File: src/rtl/fwd_pkg.sv
// Shared definitions for the E-stage forwarding / scoreboard controller.
//   REG_IDX_W : register index width (5 for 32 registers per file)
//   RF_INT/RF_FP : register-file selector values
//   writer_t  : a result producer (wb enable, file, index)
//   match()   : writer-vs-register comparison with the int x0 exclusion built in
package fwd_pkg;

  localparam int unsigned REG_IDX_W = 5;

  localparam logic RF_INT = 1'b0;
  localparam logic RF_FP  = 1'b1;

  typedef struct packed {
    logic                 wb_en;
    logic                 fp;
    logic [REG_IDX_W-1:0] idx;
  } writer_t;

  // Int x0 is hard-wired zero, so nothing ever matches it; fp f0 is ordinary.
  function automatic logic match(writer_t w, logic fp, logic [REG_IDX_W-1:0] idx);
    return w.wb_en && (w.fp == fp) && (w.idx == idx) &&
           !((fp == RF_INT) && (idx == '0));
  endfunction

endpackage

File: src/rtl/fwd_src_resolve.sv
// Resolves one E-stage source operand.
//   used/fp/idx/rf_data : source descriptor and register-file read data
//   busy                : scoreboard bit for this source's register
//   m_wr/m_fwd_ok/m_data: M-stage writer, availability and result
//   w_wr/w_data         : W-stage writer and result
//   l_wr/l_data         : long-op completion port
//   data                : forwarded operand, priority L > M > W > RF
//   raw_long            : source waits on a pending long op not completing now
//   load_use            : source needs an M result that is not yet available
module fwd_src_resolve
  import fwd_pkg::*;
#(
  parameter int unsigned XLEN = 32
) (
  input  logic                 used,
  input  logic                 fp,
  input  logic [REG_IDX_W-1:0] idx,
  input  logic [XLEN-1:0]      rf_data,
  input  logic                 busy,
  input  writer_t              m_wr,
  input  logic                 m_fwd_ok,
  input  logic [XLEN-1:0]      m_data,
  input  writer_t              w_wr,
  input  logic [XLEN-1:0]      w_data,
  input  writer_t              l_wr,
  input  logic [XLEN-1:0]      l_data,
  output logic [XLEN-1:0]      data,
  output logic                 raw_long,
  output logic                 load_use
);

  logic l_hit;
  logic m_hit;
  logic w_hit;
  logic is_x0;

  always_comb begin
    is_x0 = (fp == RF_INT) && (idx == '0);
    l_hit = used && match(l_wr, fp, idx);
    m_hit = used && match(m_wr, fp, idx);
    w_hit = used && match(w_wr, fp, idx);

    data = rf_data;
    if (l_hit)      data = l_data;
    else if (m_hit) data = m_data;
    else if (w_hit) data = w_data;

    raw_long = used && !is_x0 && busy && !l_hit;
    load_use = m_hit && !m_fwd_ok;
  end

endmodule

File: src/rtl/fwd_sb_ctlr.sv
// E-stage operand forwarding and hazard controller with a long-latency
// scoreboard covering both the int and fp register files.
//   i_E_*        : E-stage instruction (sources, destination, long flag)
//   i_flush      : kills the E instruction this cycle
//   i_M_*/i_W_*  : M and W stage writers for bypass
//   i_L_*        : long-op completion port
//   o_src_data   : resolved operands, NSRC x XLEN (combinational)
//   o_stall      : RAW-long, load-use, WAW or scoreboard-full hazard
//   o_out_cnt    : outstanding long ops
//   o_sb_empty   : no long op pending
//   o_err        : sticky, completion seen on a non-busy register
module fwd_sb_ctlr
  import fwd_pkg::*;
#(
  parameter int unsigned XLEN    = 32,
  parameter int unsigned NREG    = 32,
  parameter int unsigned NSRC    = 3,
  parameter int unsigned MAX_OUT = 4,
  localparam int unsigned CNT_W  = $clog2(MAX_OUT + 1)
) (
  input  logic                      i_clk,
  input  logic                      i_rst_n,
  input  logic                      i_E_valid,
  input  logic [NSRC-1:0]           i_E_src_used,
  input  logic [NSRC-1:0]           i_E_src_fp,
  input  logic [NSRC*REG_IDX_W-1:0] i_E_src_idx,
  input  logic [NSRC*XLEN-1:0]      i_E_src_data,
  input  logic                      i_E_wb_en,
  input  logic                      i_E_rd_fp,
  input  logic [REG_IDX_W-1:0]      i_E_rd_idx,
  input  logic                      i_E_long,
  input  logic                      i_flush,
  input  logic                      i_M_wb_en,
  input  logic                      i_M_rd_fp,
  input  logic [REG_IDX_W-1:0]      i_M_rd_idx,
  input  logic                      i_M_fwd_ok,
  input  logic [XLEN-1:0]           i_M_fwd_data,
  input  logic                      i_W_wb_en,
  input  logic                      i_W_rd_fp,
  input  logic [REG_IDX_W-1:0]      i_W_rd_idx,
  input  logic [XLEN-1:0]           i_W_wb_data,
  input  logic                      i_L_valid,
  input  logic                      i_L_rd_fp,
  input  logic [REG_IDX_W-1:0]      i_L_rd_idx,
  input  logic [XLEN-1:0]           i_L_data,
  output logic [NSRC*XLEN-1:0]      o_src_data,
  output logic                      o_stall,
  output logic [CNT_W-1:0]          o_out_cnt,
  output logic                      o_sb_empty,
  output logic                      o_err
);

  logic [NREG-1:0]  busy_q [2];
  logic [CNT_W-1:0] cnt_q;
  logic [CNT_W-1:0] cnt_next;
  logic             err_q;

  writer_t m_wr;
  writer_t w_wr;
  writer_t l_wr;

  logic [NSRC-1:0] raw_long;
  logic [NSRC-1:0] load_use;

  logic l_x0, l_busy, l_done, l_err;
  logic rd_x0, rd_busy, waw, full;
  logic issue, set_busy;

  always_comb begin
    m_wr = '{wb_en: i_M_wb_en, fp: i_M_rd_fp, idx: i_M_rd_idx};
    w_wr = '{wb_en: i_W_wb_en, fp: i_W_rd_fp, idx: i_W_rd_idx};
    l_wr = '{wb_en: i_L_valid, fp: i_L_rd_fp, idx: i_L_rd_idx};
  end

  for (genvar k = 0; k < NSRC; k++) begin : g_src
    fwd_src_resolve #(.XLEN(XLEN)) u_resolve (
      .used     (i_E_src_used[k]),
      .fp       (i_E_src_fp[k]),
      .idx      (i_E_src_idx[k*REG_IDX_W +: REG_IDX_W]),
      .rf_data  (i_E_src_data[k*XLEN +: XLEN]),
      .busy     (busy_q[i_E_src_fp[k]][i_E_src_idx[k*REG_IDX_W +: REG_IDX_W]]),
      .m_wr     (m_wr),
      .m_fwd_ok (i_M_fwd_ok),
      .m_data   (i_M_fwd_data),
      .w_wr     (w_wr),
      .w_data   (i_W_wb_data),
      .l_wr     (l_wr),
      .l_data   (i_L_data),
      .data     (o_src_data[k*XLEN +: XLEN]),
      .raw_long (raw_long[k]),
      .load_use (load_use[k])
    );
  end

  always_comb begin
    l_x0    = (i_L_rd_fp == RF_INT) && (i_L_rd_idx == '0);
    l_busy  = busy_q[i_L_rd_fp][i_L_rd_idx];
    l_done  = i_L_valid && !l_x0 && l_busy;
    l_err   = i_L_valid && !l_x0 && !l_busy;

    rd_x0   = (i_E_rd_fp == RF_INT) && (i_E_rd_idx == '0);
    rd_busy = busy_q[i_E_rd_fp][i_E_rd_idx] && !rd_x0;
    // A busy rd that completes this very cycle is free at the same edge.
    waw     = i_E_wb_en && rd_busy &&
              !(l_done && (i_L_rd_fp == i_E_rd_fp) && (i_L_rd_idx == i_E_rd_idx));
    full    = i_E_long && (cnt_q == CNT_W'(MAX_OUT)) && !l_done;

    o_stall  = i_E_valid && ((|raw_long) || (|load_use) || waw || full);
    issue    = i_E_valid && !o_stall && !i_flush;
    set_busy = issue && i_E_long && i_E_wb_en && !rd_x0;

    cnt_next = cnt_q;
    if (set_busy && !l_done)      cnt_next = cnt_q + CNT_W'(1);
    else if (!set_busy && l_done) cnt_next = cnt_q - CNT_W'(1);
  end

  // Clear before set so a same-register issue/completion pair ends busy.
  always_ff @(posedge i_clk or negedge i_rst_n) begin
    if (!i_rst_n) begin
      busy_q[0] <= '0;
      busy_q[1] <= '0;
      cnt_q     <= '0;
      err_q     <= 1'b0;
    end else begin
      if (l_done)   busy_q[i_L_rd_fp][i_L_rd_idx] <= 1'b0;
      if (set_busy) busy_q[i_E_rd_fp][i_E_rd_idx] <= 1'b1;
      if (l_err)    err_q <= 1'b1;
      cnt_q <= cnt_next;
    end
  end

  always_comb begin
    o_out_cnt  = cnt_q;
    o_sb_empty = (cnt_q == '0);
    o_err      = err_q;
  end

endmodule

File: config.mk
export PLATFORM = asap7
export DESIGN_NAME = fwd_sb_ctlr
export DESIGN_NICKNAME = d
export VERILOG_FILES = /design/src/rtl/fwd_pkg.sv /design/src/rtl/fwd_src_resolve.sv /design/src/rtl/fwd_sb_ctlr.sv
export SDC_FILE = /design/constraint.sdc
export NUM_CORES = 1
export LEC_CHECK = 0
export BUFFER_PORTS_ARGS = -buffer_cell BUFx2_ASAP7_75t_R
export CAP_MARGIN = 10
export CORE_ASPECT_RATIO = 1.4
export CORE_MARGIN = 2
export CORE_UTILIZATION = 35
export CORNER = TC
export CTS_CLUSTER_SIZE = 30
export DETAILED_ROUTE_END_ITERATION = 8
export GPL_TIMING_DRIVEN = 0
export PLACE_DENSITY = 0.61
export SLEW_MARGIN = 30
export SYNTH_ARGS = -nofsm -noshare
export SYNTH_HDL_FRONTEND = slang
export SYNTH_SLANG_ARGS = --single-unit
File: constraint.sdc
# times in ps, capacitances in fF
create_clock -name i_clk -period 540 [get_ports i_clk]
set_input_delay 54 -clock i_clk [delete_from_list [all_inputs] [get_ports i_clk]]
set_output_delay 54 -clock i_clk [all_outputs]
set_load 1 [all_outputs]
==> impl_metrics.env, run 1 <==
export IMPL_maxCapViolCount=0
export IMPL_syn2layout_area_growth_pct=23.1
export IMPL_outcome="finished with violations"
export IMPL_ys_flop_type="DFFASRHQNx1"
export IMPL_relSlewSlack_pct=71.8
export IMPL_core_area_um2=481
export IMPL_place_congestion=0.663
export IMPL_grtUsageTotal_pct=12.4
export IMPL_power_frac_clock_pct=16.3
export IMPL_wire_per_inst_um=3.33
export IMPL_cts_tree="built"
export IMPL_crit_path_end_kind="register"
export IMPL_die_w_um=22.7
export IMPL_dr_pass1_iters=4
export IMPL_cts_sinks=67
export IMPL_setup_violations=1
export IMPL_drt_iter0_drc=475
export IMPL_portBuffers=328
export IMPL_grt_max_degree=31
export IMPL_stdcell_count=2243
export IMPL_grtUsagem3_pct=26.3
export IMPL_rsz0062_at_grt="true"
export IMPL_syn_area_um2=171
export IMPL_ys_seq_area_share_pct=14.9
export IMPL_period_share_pct=101
export IMPL_num_rows=96
export IMPL_synth_compound_area_share_pct=38.6
export IMPL_use_m2_pct=25.4
export IMPL_p_total_mw=0.786
export IMPL_avgSynthCellArea_um2=0.107
export IMPL_p_sw_mw=0.309
export IMPL_hp_class="in2async"
export IMPL_synth_warnings=1
export IMPL_drive_gt1_share_pct=50.4
export IMPL_dp_cells=2192
export IMPL_top_usage_layer="M3"
export IMPL_p_seq_share_pct=26.1
export IMPL_ys_types=37
export IMPL_crit_type="reg2reg"
export IMPL_startpoint_type="register"
export IMPL_synth_async_reset_ratio_pct=100
export IMPL_synth_comb_area_leader="compound AO/OA/AOI/OAI gates"
export IMPL_grt_use_m4_pct=3.84
export IMPL_syn_inst=1604
export IMPL_whs_ps=13.1
export IMPL_synth_xor_xnor_area_share_pct=4.97
export IMPL_violations="negative setup slack"
export IMPL_postRouteAntennaNets=0
export IMPL_clkTransAtPathRegs_ps=17
export IMPL_chipHeight_um=30.1
export IMPL_ys_ff_latch=67
export IMPL_post_synth_fa_ha_maj_area_fraction_pct=0.119
export IMPL_regArea_um2=25.4
export IMPL_internal_power_mw=0.477
export IMPL_dpl_hpwl_mm=6.11
export IMPL_diodes=0
export IMPL_preCtsSetupSlack_ps=-92.2
export IMPL_p_per_area_nw_per_um2=3740
export IMPL_initial_core_util_pct=35.5
export IMPL_first_global_vias=15659
export IMPL_wl_mm=7.47
export IMPL_grt_pass1_wl_mm=10.3
export IMPL_combPwrFrac_pct=57.6
export IMPL_switching_share_pct=39.4
export IMPL_drc=0
export IMPL_crit_fanout=5
export IMPL_nets=2294
export IMPL_vdd_drop_max_mv=1.37
export IMPL_finClkSkew_ps=4.17
export IMPL_leakagePower_nw=177
export IMPL_clock_latency_ps=56
export IMPL_tightestPinTransition_ps=90.3
export IMPL_cts_root_buf="BUFx8"
export IMPL_multi_input_area_um2=129
export IMPL_num_vias=18577
export IMPL_htree_levels=3
export IMPL_hold_viol=0
export IMPL_synth_simple_area_share_pct=31.6
export IMPL_clk_path_buf_depth=2
export IMPL_arrival_ps=593
export IMPL_worstPathRequired_ps=589
export IMPL_finalWorstSetupSlack_ps=-4.10
export IMPL_overflow=0
export IMPL_vias_per_cell=8.28
export IMPL_max_freq_ghz=1.84
export IMPL_numCtsBuffers=9
export IMPL_dieArea_um2=684
export IMPL_period_minus_slack_ps=544
export IMPL_io_pin_count=349
export IMPL_slew_violations=0
export IMPL_n_fill_cell=2737
[sequential cells by signal, summed over array words and instances (netlist names)]
register,count
o_err,1
o_out_cnt,3
busy_q,63
[what timing repair did]
action	4_1_cts	5_1_grt
pin swaps	5	15
endpoints found under the hold margin	15	0
setup buffers	22	14
endpoints found under the setup margin	3	3
gates resized for setup	14	6
hold buffers	1	0
[cells by family after synthesis]
kind of cell	count (synthesis)
AOI/OAI and AO/OA	623
adders and majority gates	1
other	1
DFF	67
buffers and inverters	255
and+or+nand+nor	604
xor gates and xnor gates	53
[stage by stage]
stage / setup TNS, ps / utilization (%) / instance area [um2]
detailed placement: -169 / 42.5 / 205
floorplan: 0 / - / 174
global placement: -158 / 42.4 / 204
CTS: -13.3 / 43.4 / 209
global route: -21.3 / 43.7 / 210
finish: -4.10 / 43.7 / 210
[cell usage in the layout (no fill, tap or decap), types with 17 or more instances in the layout]
master,synthesis,final
AND2x2,102,100
AND3x1,75,75
AND4x1,17,17
AO21x1,275,275
AO221x1,37,37
BUFx2,143,456
BUFx3,13,55
DFFASRHQNx1,67,67
INVx1,86,83
NAND2x1,207,207
NOR2x1,21,18
OA211x2,217,217
OA21x2,24,24
OAI21x1,46,46
OR2x2,74,74
OR3x1,61,61
OR4x1,38,38
TIEHIx1,1,67
XNOR2x2,38,38
[layer usage]
layer	routed length [um]	up-vias	part of all wire, %
M7	0	-	0
M6	4	0	0.054
M5	442	6	5.9
M4	991	255	13
M3	3620	1753	48
M2	2410	9973	32
M1	-	6590	-
[power groups by stage]
stage,clock (mW),combinational [mW],sequential [mW]
3_3_place_gp,0,0.414,0.211
5_1_grt,0.135,0.469,0.206
6_report,0.128,0.453,0.205
3_5_place_dp,0,0.419,0.211
2_1_floorplan,0,0.312,0.202
4_1_cts,0.130,0.438,0.204
[worst max-delay path, stage by stage (launching register included)]
cell and delay [ps]:
DFFASRHQNx1 81, INVx1 23, OA211x2 36, OR3x1 30
AND3x1 22, OR4x1 39, AND3x1 18, OA211x2 39
OR5x1 57, OR2x2 35, NOR2x2 13, FAx1 62
OR4x1 45, OA211x2 37
[area by class of cell]
cell class                 count  share of cell area [%]
clock buffer                  10                   0.831
sequential                    67                    12.1
buffer                       164                    6.33
multi-input combinational   1281                    61.4
clock inverter                 6                   0.229
timing repair buffer         367                    13.2
inverter                      89                    1.90
tie                           67                    1.39
tap                          192                    2.66
[Yosys cell counts (all sizes together), types with 4 or more instances]
cell,n,area share (%)
AND2,102,5.2
AND3,75,3.8
AND4,17,1.0
AND5,4,0.27
AO21,275,14
AO22,5,0.38
AO221,37,3.2
AO32,5,0.34
BUF,166,7.5
DFFASRHQN,67,15
INV,89,2.3
NAND2,207,11
NOR2,21,1.1
OA21,24,1.4
OA211,217,15
OAI21,46,3.1
OAI22,4,0.34
OR2,74,3.8
OR3,61,3.1
OR4,38,2.3
XNOR2,38,3.6
XOR2,15,1.4
[worst paths after layout]
kind | end | slack, ps | start | cells past startpoint
min | busy_q[34]$_DFF_PN0_ | 13 | i_rst_n | 2
max | o_out_cnt[1]$_DFFE_PN0P_ | -4 | busy_q[10]$_DFF_PN0_ | 13
min reg2reg | busy_q[0]$_DFF_PN0_ | 68 | busy_q[0]$_DFF_PN0_ | 2
max reg2reg | o_out_cnt[1]$_DFFE_PN0P_ | -4 | busy_q[10]$_DFF_PN0_ | 13
min in group i_clk | o_err$_DFFE_PN0P_ | 60 | i_L_valid | 4
max in group asynchronous | busy_q[31]$_DFF_PN0_ | 426 | i_rst_n | 4
Power figures use the tool's default switching activity.
==> run 2: changes to the inputs <==
PLACE_DENSITY = unset   (was 0.61)
PLACE_DENSITY_LB_ADDON = 0.2   (was unset)
==> impl_metrics.env, run 2 (same netlist as run 1, synthesis figures left out) <==
export IMPL_outcome="finished with violations"
export IMPL_violations="negative setup slack"
export IMPL_vdd_drop_max_mv=1.51
export IMPL_cp_startpoint="i_E_src_idx[11]"
export IMPL_core_area_um2=481
export IMPL_overflow=0
export IMPL_grt_max_degree=32
export IMPL_htree_levels=3
export IMPL_rsz0062_at_grt="true"
export IMPL_r2r_slack_ps=-9
export IMPL_startpoint_type="input pin"
export IMPL_diodes=0
export IMPL_placed_area_um2=205
export IMPL_worstReg2RegStart="busy_q[23]$_DFF_PN0_"
export IMPL_p_seq_share_pct=26.0
export IMPL_arrival_ps=598
export IMPL_chipHeight_um=30.1
export IMPL_initial_core_util_pct=35.5
export IMPL_first_global_vias=15924
export IMPL_clkTransAtPathRegs_ps=17
export IMPL_largest_reg_flops=63
export IMPL_die_w_um=22.7
export IMPL_wire_per_inst_um=3.44
export IMPL_dieArea_um2=684
export IMPL_period_share_pct=102
export IMPL_crit_fanout=10
export IMPL_cts_tree="built"
export IMPL_regMostFlops="busy_q"
export IMPL_power_frac_clock_pct=16.4
export IMPL_leakagePower_nw=176
export IMPL_stdcell_count=2236
export IMPL_dpl_hpwl_mm=6.26
export IMPL_clk_path_buf_depth=2
export IMPL_p_per_area_nw_per_um2=3740
export IMPL_r2r_cells=14
export IMPL_crit_path_end_kind="register"
export IMPL_setup_violations=1
export IMPL_nets=2287
export IMPL_switching_share_pct=39.6
export IMPL_drt_iter0_drc=506
export IMPL_wl_mm=7.69
export IMPL_maxCapViolCount=0
export IMPL_whs_ps=13.5
export IMPL_numCtsBuffers=9
export IMPL_internal_power_mw=0.473
export IMPL_finalWorstSetupSlack_ps=-11.1
export IMPL_max_freq_ghz=1.81
export IMPL_portBuffers=328
export IMPL_vias_per_cell=8.25
export IMPL_drive_gt1_share_pct=50.2
export IMPL_p_total_mw=0.784
export IMPL_dp_cells=2192
export IMPL_tightestPinTransition_ps=94.5
export IMPL_place_congestion=0.662
export IMPL_postRouteAntennaNets=0
export IMPL_final_cell_area_um2=210
export IMPL_relSlewSlack_pct=70.5
export IMPL_most_common_layout_cells="BUFx2 (454), AO21x1 (275), OA211x2 (217)"
export IMPL_period_minus_slack_ps=551
export IMPL_drc=0
export IMPL_cts_root_buf="BUFx8"
export IMPL_worstPathRequired_ps=587
export IMPL_r2r_end="o_out_cnt[1]$_DFFE_PN0P_"
export IMPL_dr_pass1_iters=4
export IMPL_grt_pass1_wl_mm=10.6
export IMPL_p_sw_mw=0.311
export IMPL_hold_viol=0
export IMPL_syn2layout_area_growth_pct=22.7
export IMPL_crit_type="in2reg"
export IMPL_combPwrFrac_pct=57.5
export IMPL_finClkSkew_ps=4.44
export IMPL_num_rows=96
export IMPL_grtUsageTotal_pct=12.8
export IMPL_io_pin_count=349
export IMPL_wl_m3_mm=3.73
export IMPL_mostFrequentLayoutCell="BUFx2"
export IMPL_wl_m2_mm=2.52
export IMPL_hp_class="in2async"
export IMPL_fin_util_pct=43.5
export IMPL_clock_latency_ps=56
export IMPL_num_vias=18453
export IMPL_cts_sinks=67
export IMPL_m4_length_mm=1.03
export IMPL_slew_violations=0
==> run 2: changes by cell type in the layout (fill, tap and decap cells not counted) <==
cell,change
BUFx3,-4
BUFx2,-2
AND5x1,+1
AND5x2,-1
BUFx6f,-1
INVx1,-1
INVx2,+1
==> run 2: critical path, cell delays in order <==
cell and delay (ps):
BUFx2 16, BUFx2 35, INVx1 50, AO222x2 57, OR3x1 35, OR3x1 51
NAND3x1 28, AO32x1 32, OR5x1 32, OR2x2 30, NOR2x2 12, FAx1 76
OR4x1 46, OA211x2 36
==> run 2: layer usage <==
layer  vias up  track usage, %  part of all wire, %
M6           0               0                    0
M1        6576               -                    -
M3        1728            27.3                   48
M4         242            4.46                   13
M2        9907            26.4                   33
M7           -               0                    0
M5           0            4.05                  5.5
==> run 2: how the worst max path moves through the flow <==
stage / to / slack (ps)
5_1_grt: o_out_cnt[1]$_DFFE_PN0P_ / -22
3_3_place_gp: o_out_cnt[1]$_DFFE_PN0P_ / -90
6_report: o_out_cnt[1]$_DFFE_PN0P_ / -11
2_1_floorplan: o_out_cnt[1]$_DFFE_PN0P_ / 1
3_5_place_dp: o_out_cnt[1]$_DFFE_PN0P_ / -89
4_1_cts: o_out_cnt[1]$_DFFE_PN0P_ / -12
==> run 2: per-stage QoR <==
| stage | setup WS, ps | setup TNS (ps) |
|---|---|---|
| floorplan | 0.998 | 0 |
| finish | -11.1 | -11.1 |
| CTS | -11.6 | -11.6 |
| global route | -21.7 | -37.3 |
| global placement | -90.4 | -168 |
| detailed placement | -88.9 | -160 |
==> run 2: layout make-up <==
type                       instances  area, um2
buffer                           165       13.3
sequential                        67       25.4
tap                              192       5.60
inverter                          89       4.02
multi-input combinational       1281        129
clock buffer                      10       1.75
clock inverter                     6      0.481
tie                               67       2.93
timing repair buffer             359       27.1
fill                            2794        272
==> run 2: power groups by stage <==
stage                     Combinational [mW]  Sequential, mW  Clock, mW
after CTS                              0.445           0.203      0.130
after floorplan                        0.312           0.202          0
after global routing                   0.467           0.205      0.136
final                                  0.451           0.204      0.129
after detailed placement               0.420           0.211          0
after global placement                 0.415           0.211          0
==> run 2: timing repair <==
action	CTS	global route
hold buffers	1	0
cloned	0	0
pin swaps	16	10
gates resized for setup	19	2
setup buffers	26	2
endpoints found under the setup margin	3	3
hold endpoints to repair	14	0
==> run 3: changes to the inputs <==
ABC_AREA = 1   (was unset)
==> impl_metrics.env, run 3 <==
export IMPL_outcome="finished, final reports clean"
export IMPL_crit_fanout=10
export IMPL_r2r_cells=20
export IMPL_synth_top_area_share_pct=12.1
export IMPL_top_layer="M7"
export IMPL_max_freq_ghz=1.90
export IMPL_m4_length_mm=1.13
export IMPL_clock_latency_ps=58
export IMPL_hp_class="in2async"
export IMPL_mostFrequentLayoutCell="BUFx2"
export IMPL_slew_violations=0
export IMPL_wl_mm=8.85
export IMPL_yosys_top_cells_count="NAND2x1 (239), AO21x1 (235), OAI21x1 (189)"
export IMPL_grt_pass1_wl_mm=12.4
export IMPL_leakagePower_nw=192
export IMPL_period_share_pct=97.4
export IMPL_worstPathCellList="BUFx2 > BUFx12f > NOR2x2 > BUFx12f > BUFx3 > NAND3x1 > OAI21x1 > OAI21x1 > NAND2x1 > NOR2x1 > AOI21x1 > NAND2x1 > AOI21x1 > NAND3x2 > NOR3x1 > FAx1 > INVx1 > NOR2x1 > INVx1 > NAND3x1 > NAND3x1 > NAND2x1"
export IMPL_io_pin_count=349
export IMPL_worstPathRequired_ps=577
export IMPL_synth_area_top_cells="DFFASRHQNx1 (12%), OAI21x1 (11%), NAND2x1 (10%)"
export IMPL_syn_area_um2=209
export IMPL_core_area_um2=589
export IMPL_preCtsSetupSlack_ps=-61.1
export IMPL_synth_warnings=1
export IMPL_drive_gt1_share_pct=34.2
export IMPL_tightestPinTransition_ps=127
export IMPL_clkTransAtPathRegs_ps=14
export IMPL_r2r_end="o_out_cnt[2]$_DFFE_PN0P_"
export IMPL_num_rows=106
export IMPL_drt_iter0_drc=305
export IMPL_syn_inst=1931
export IMPL_arrival_ps=563
export IMPL_vias_per_cell=8.06
export IMPL_die_w_um=24.7
export IMPL_finalWorstSetupSlack_ps=13.9
export IMPL_htree_levels=3
export IMPL_synth_async_reset_ratio_pct=100
export IMPL_crit_end="o_out_cnt[2]$_DFFE_PN0P_"
export IMPL_cp_startpoint="i_L_rd_idx[0]"
export IMPL_startpoint_type="input pin"
export IMPL_stdcell_count=2560
export IMPL_r2r_slack_ps=29
export IMPL_whs_ps=15.9
export IMPL_largest_reg_flops=63
export IMPL_cts_sinks=67
export IMPL_cts_tree="built"
export IMPL_placed_area_um2=243
export IMPL_final_cell_area_um2=246
export IMPL_n_fill_cell=3253
export IMPL_regMostFlops="busy_q"
export IMPL_finClkSkew_ps=4.04
export IMPL_synth_top_area_cell="DFFASRHQNx1"
export IMPL_portBuffers=330
export IMPL_crit_path_end_kind="register"
export IMPL_numCtsBuffers=9
export IMPL_period_minus_slack_ps=526
export IMPL_first_global_vias=18138
export IMPL_relSlewSlack_pct=60.3
export IMPL_cts_root_buf="BUFx8"
export IMPL_place_congestion=0.640
export IMPL_dp_cells=2539
export IMPL_crit_path_max_incr_delay_ps=40
export IMPL_yosysMostFrequentCell="NAND2x1"
export IMPL_dpl_hpwl_mm=7.39
export IMPL_overflow=0
export IMPL_fin_util_pct=41.7
export IMPL_syn2layout_area_growth_pct=17.4
export IMPL_vdd_drop_max_mv=1.20
export IMPL_chipHeight_um=32.9
export IMPL_grtUsageTotal_pct=12.6
export IMPL_num_vias=20626
export IMPL_most_common_layout_cells="BUFx2 (475), NAND2x1 (239), AO21x1 (235)"
export IMPL_grt_max_degree=68
export IMPL_ys_seq_area_share_pct=12.1
export IMPL_crit_type="in2reg"
export IMPL_dr_pass1_iters=4
export IMPL_worstReg2RegStart="busy_q[54]$_DFF_PN0_"
export IMPL_setup_violations=0
export IMPL_diodes=0
export IMPL_clk_path_buf_depth=2
export IMPL_postRouteAntennaNets=0
export IMPL_ys_flop_type="DFFASRHQNx1"
export IMPL_wl_m2_mm=2.85
export IMPL_drc=0
export IMPL_nets=2592
export IMPL_ys_ff_latch=67
export IMPL_p_per_area_nw_per_um2=3320
export IMPL_maxCapViolCount=0
export IMPL_initial_core_util_pct=35.6
export IMPL_hold_viol=0
export IMPL_wire_per_inst_um=3.46
export IMPL_avgSynthCellArea_um2=0.108
export IMPL_crit_path_top_delay_cell="FAx1"
export IMPL_dieArea_um2=813
export IMPL_ys_types=41
export IMPL_wl_m3_mm=4.47
## run 3: worst min-delay path by stage
stage | slack (ps) | startpoint | cells past startpoint | endpoint
final | 16 | i_rst_n | 2 | busy_q[6]$_DFF_PN0_
after global routing | 13 | i_rst_n | 2 | busy_q[6]$_DFF_PN0_
after floorplan | 33 | i_rst_n | 0 | busy_q[0]$_DFF_PN0_
after CTS | 30 | i_rst_n | 1 | busy_q[6]$_DFF_PN0_
after global placement | 67 | o_err$_DFFE_PN0P_ | 2 | o_err$_DFFE_PN0P_
after detailed placement | 68 | o_err$_DFFE_PN0P_ | 2 | o_err$_DFFE_PN0P_
## run 3: routing by layer
layer / vias up / GRT usage [%]
M4: 208 / 4.98
M2: 11419 / 24.6
M1: 7403 / -
M7: - / 0.130
M6: 3 / 0
M5: 7 / 3.66
M3: 1586 / 27.5
## run 3: cell families after synthesis
family	synth area share [%]
compound gates	39.7
other cells	0.0209
simple gates	33.3
fa+ha+maj	0.0974
flops	12.1
buf+inv	11.4
xor+xnor	3.45
## run 3: critical path: cells and delay by family
family          cells  cell delay [ps]
simple gates       11              220
compound gates      4               86
fa+ha+maj           1               40
buf+inv             6              142
## run 3: report_power, final
group	switching (mW)	internal [mW]	leakage, nW	total, mW
Combinational	0.270	0.198	176	0.468
Sequential	0.0482	0.166	13.0	0.214
Clock	0.0551	0.0779	3.04	0.133
## run 3: cell type report
| class | count | area, um2 | share of cell area, % |
|---|---|---|---|
| multi-input cells | 1502 | 160 | 65.2 |
| flip-flops and latches | 67 | 25.4 | 10.3 |
| repair buffers | 336 | 25.0 | 10.2 |
| plain buffers | 176 | 15.5 | 6.31 |
| inverters | 185 | 8.33 | 3.39 |
| well taps | 212 | 6.18 | 2.51 |
| tie cells | 67 | 2.93 | 1.19 |
| clock buffers | 14 | 2.20 | 0.896 |
| clock inverters | 1 | 0.0729 | 0.0297 |
## run 3: through the flow
stage | setup TNS (ps) | power, mW
global placement | -68.2 | 0.673
finish | 0 | 0.816
detailed placement | -73.8 | 0.678
floorplan | 0 | 0.548
CTS | 0 | 0.811
global route | -0.0996 | 0.842
## run 3: repair_timing
action / 4_1_cts / 5_1_grt
setup buffers: 0 / 3
endpoints found under the setup margin: 0 / 1
gates resized for setup: 0 / 1
hold endpoints to repair: 0 / 11
hold buffers: 0 / 1
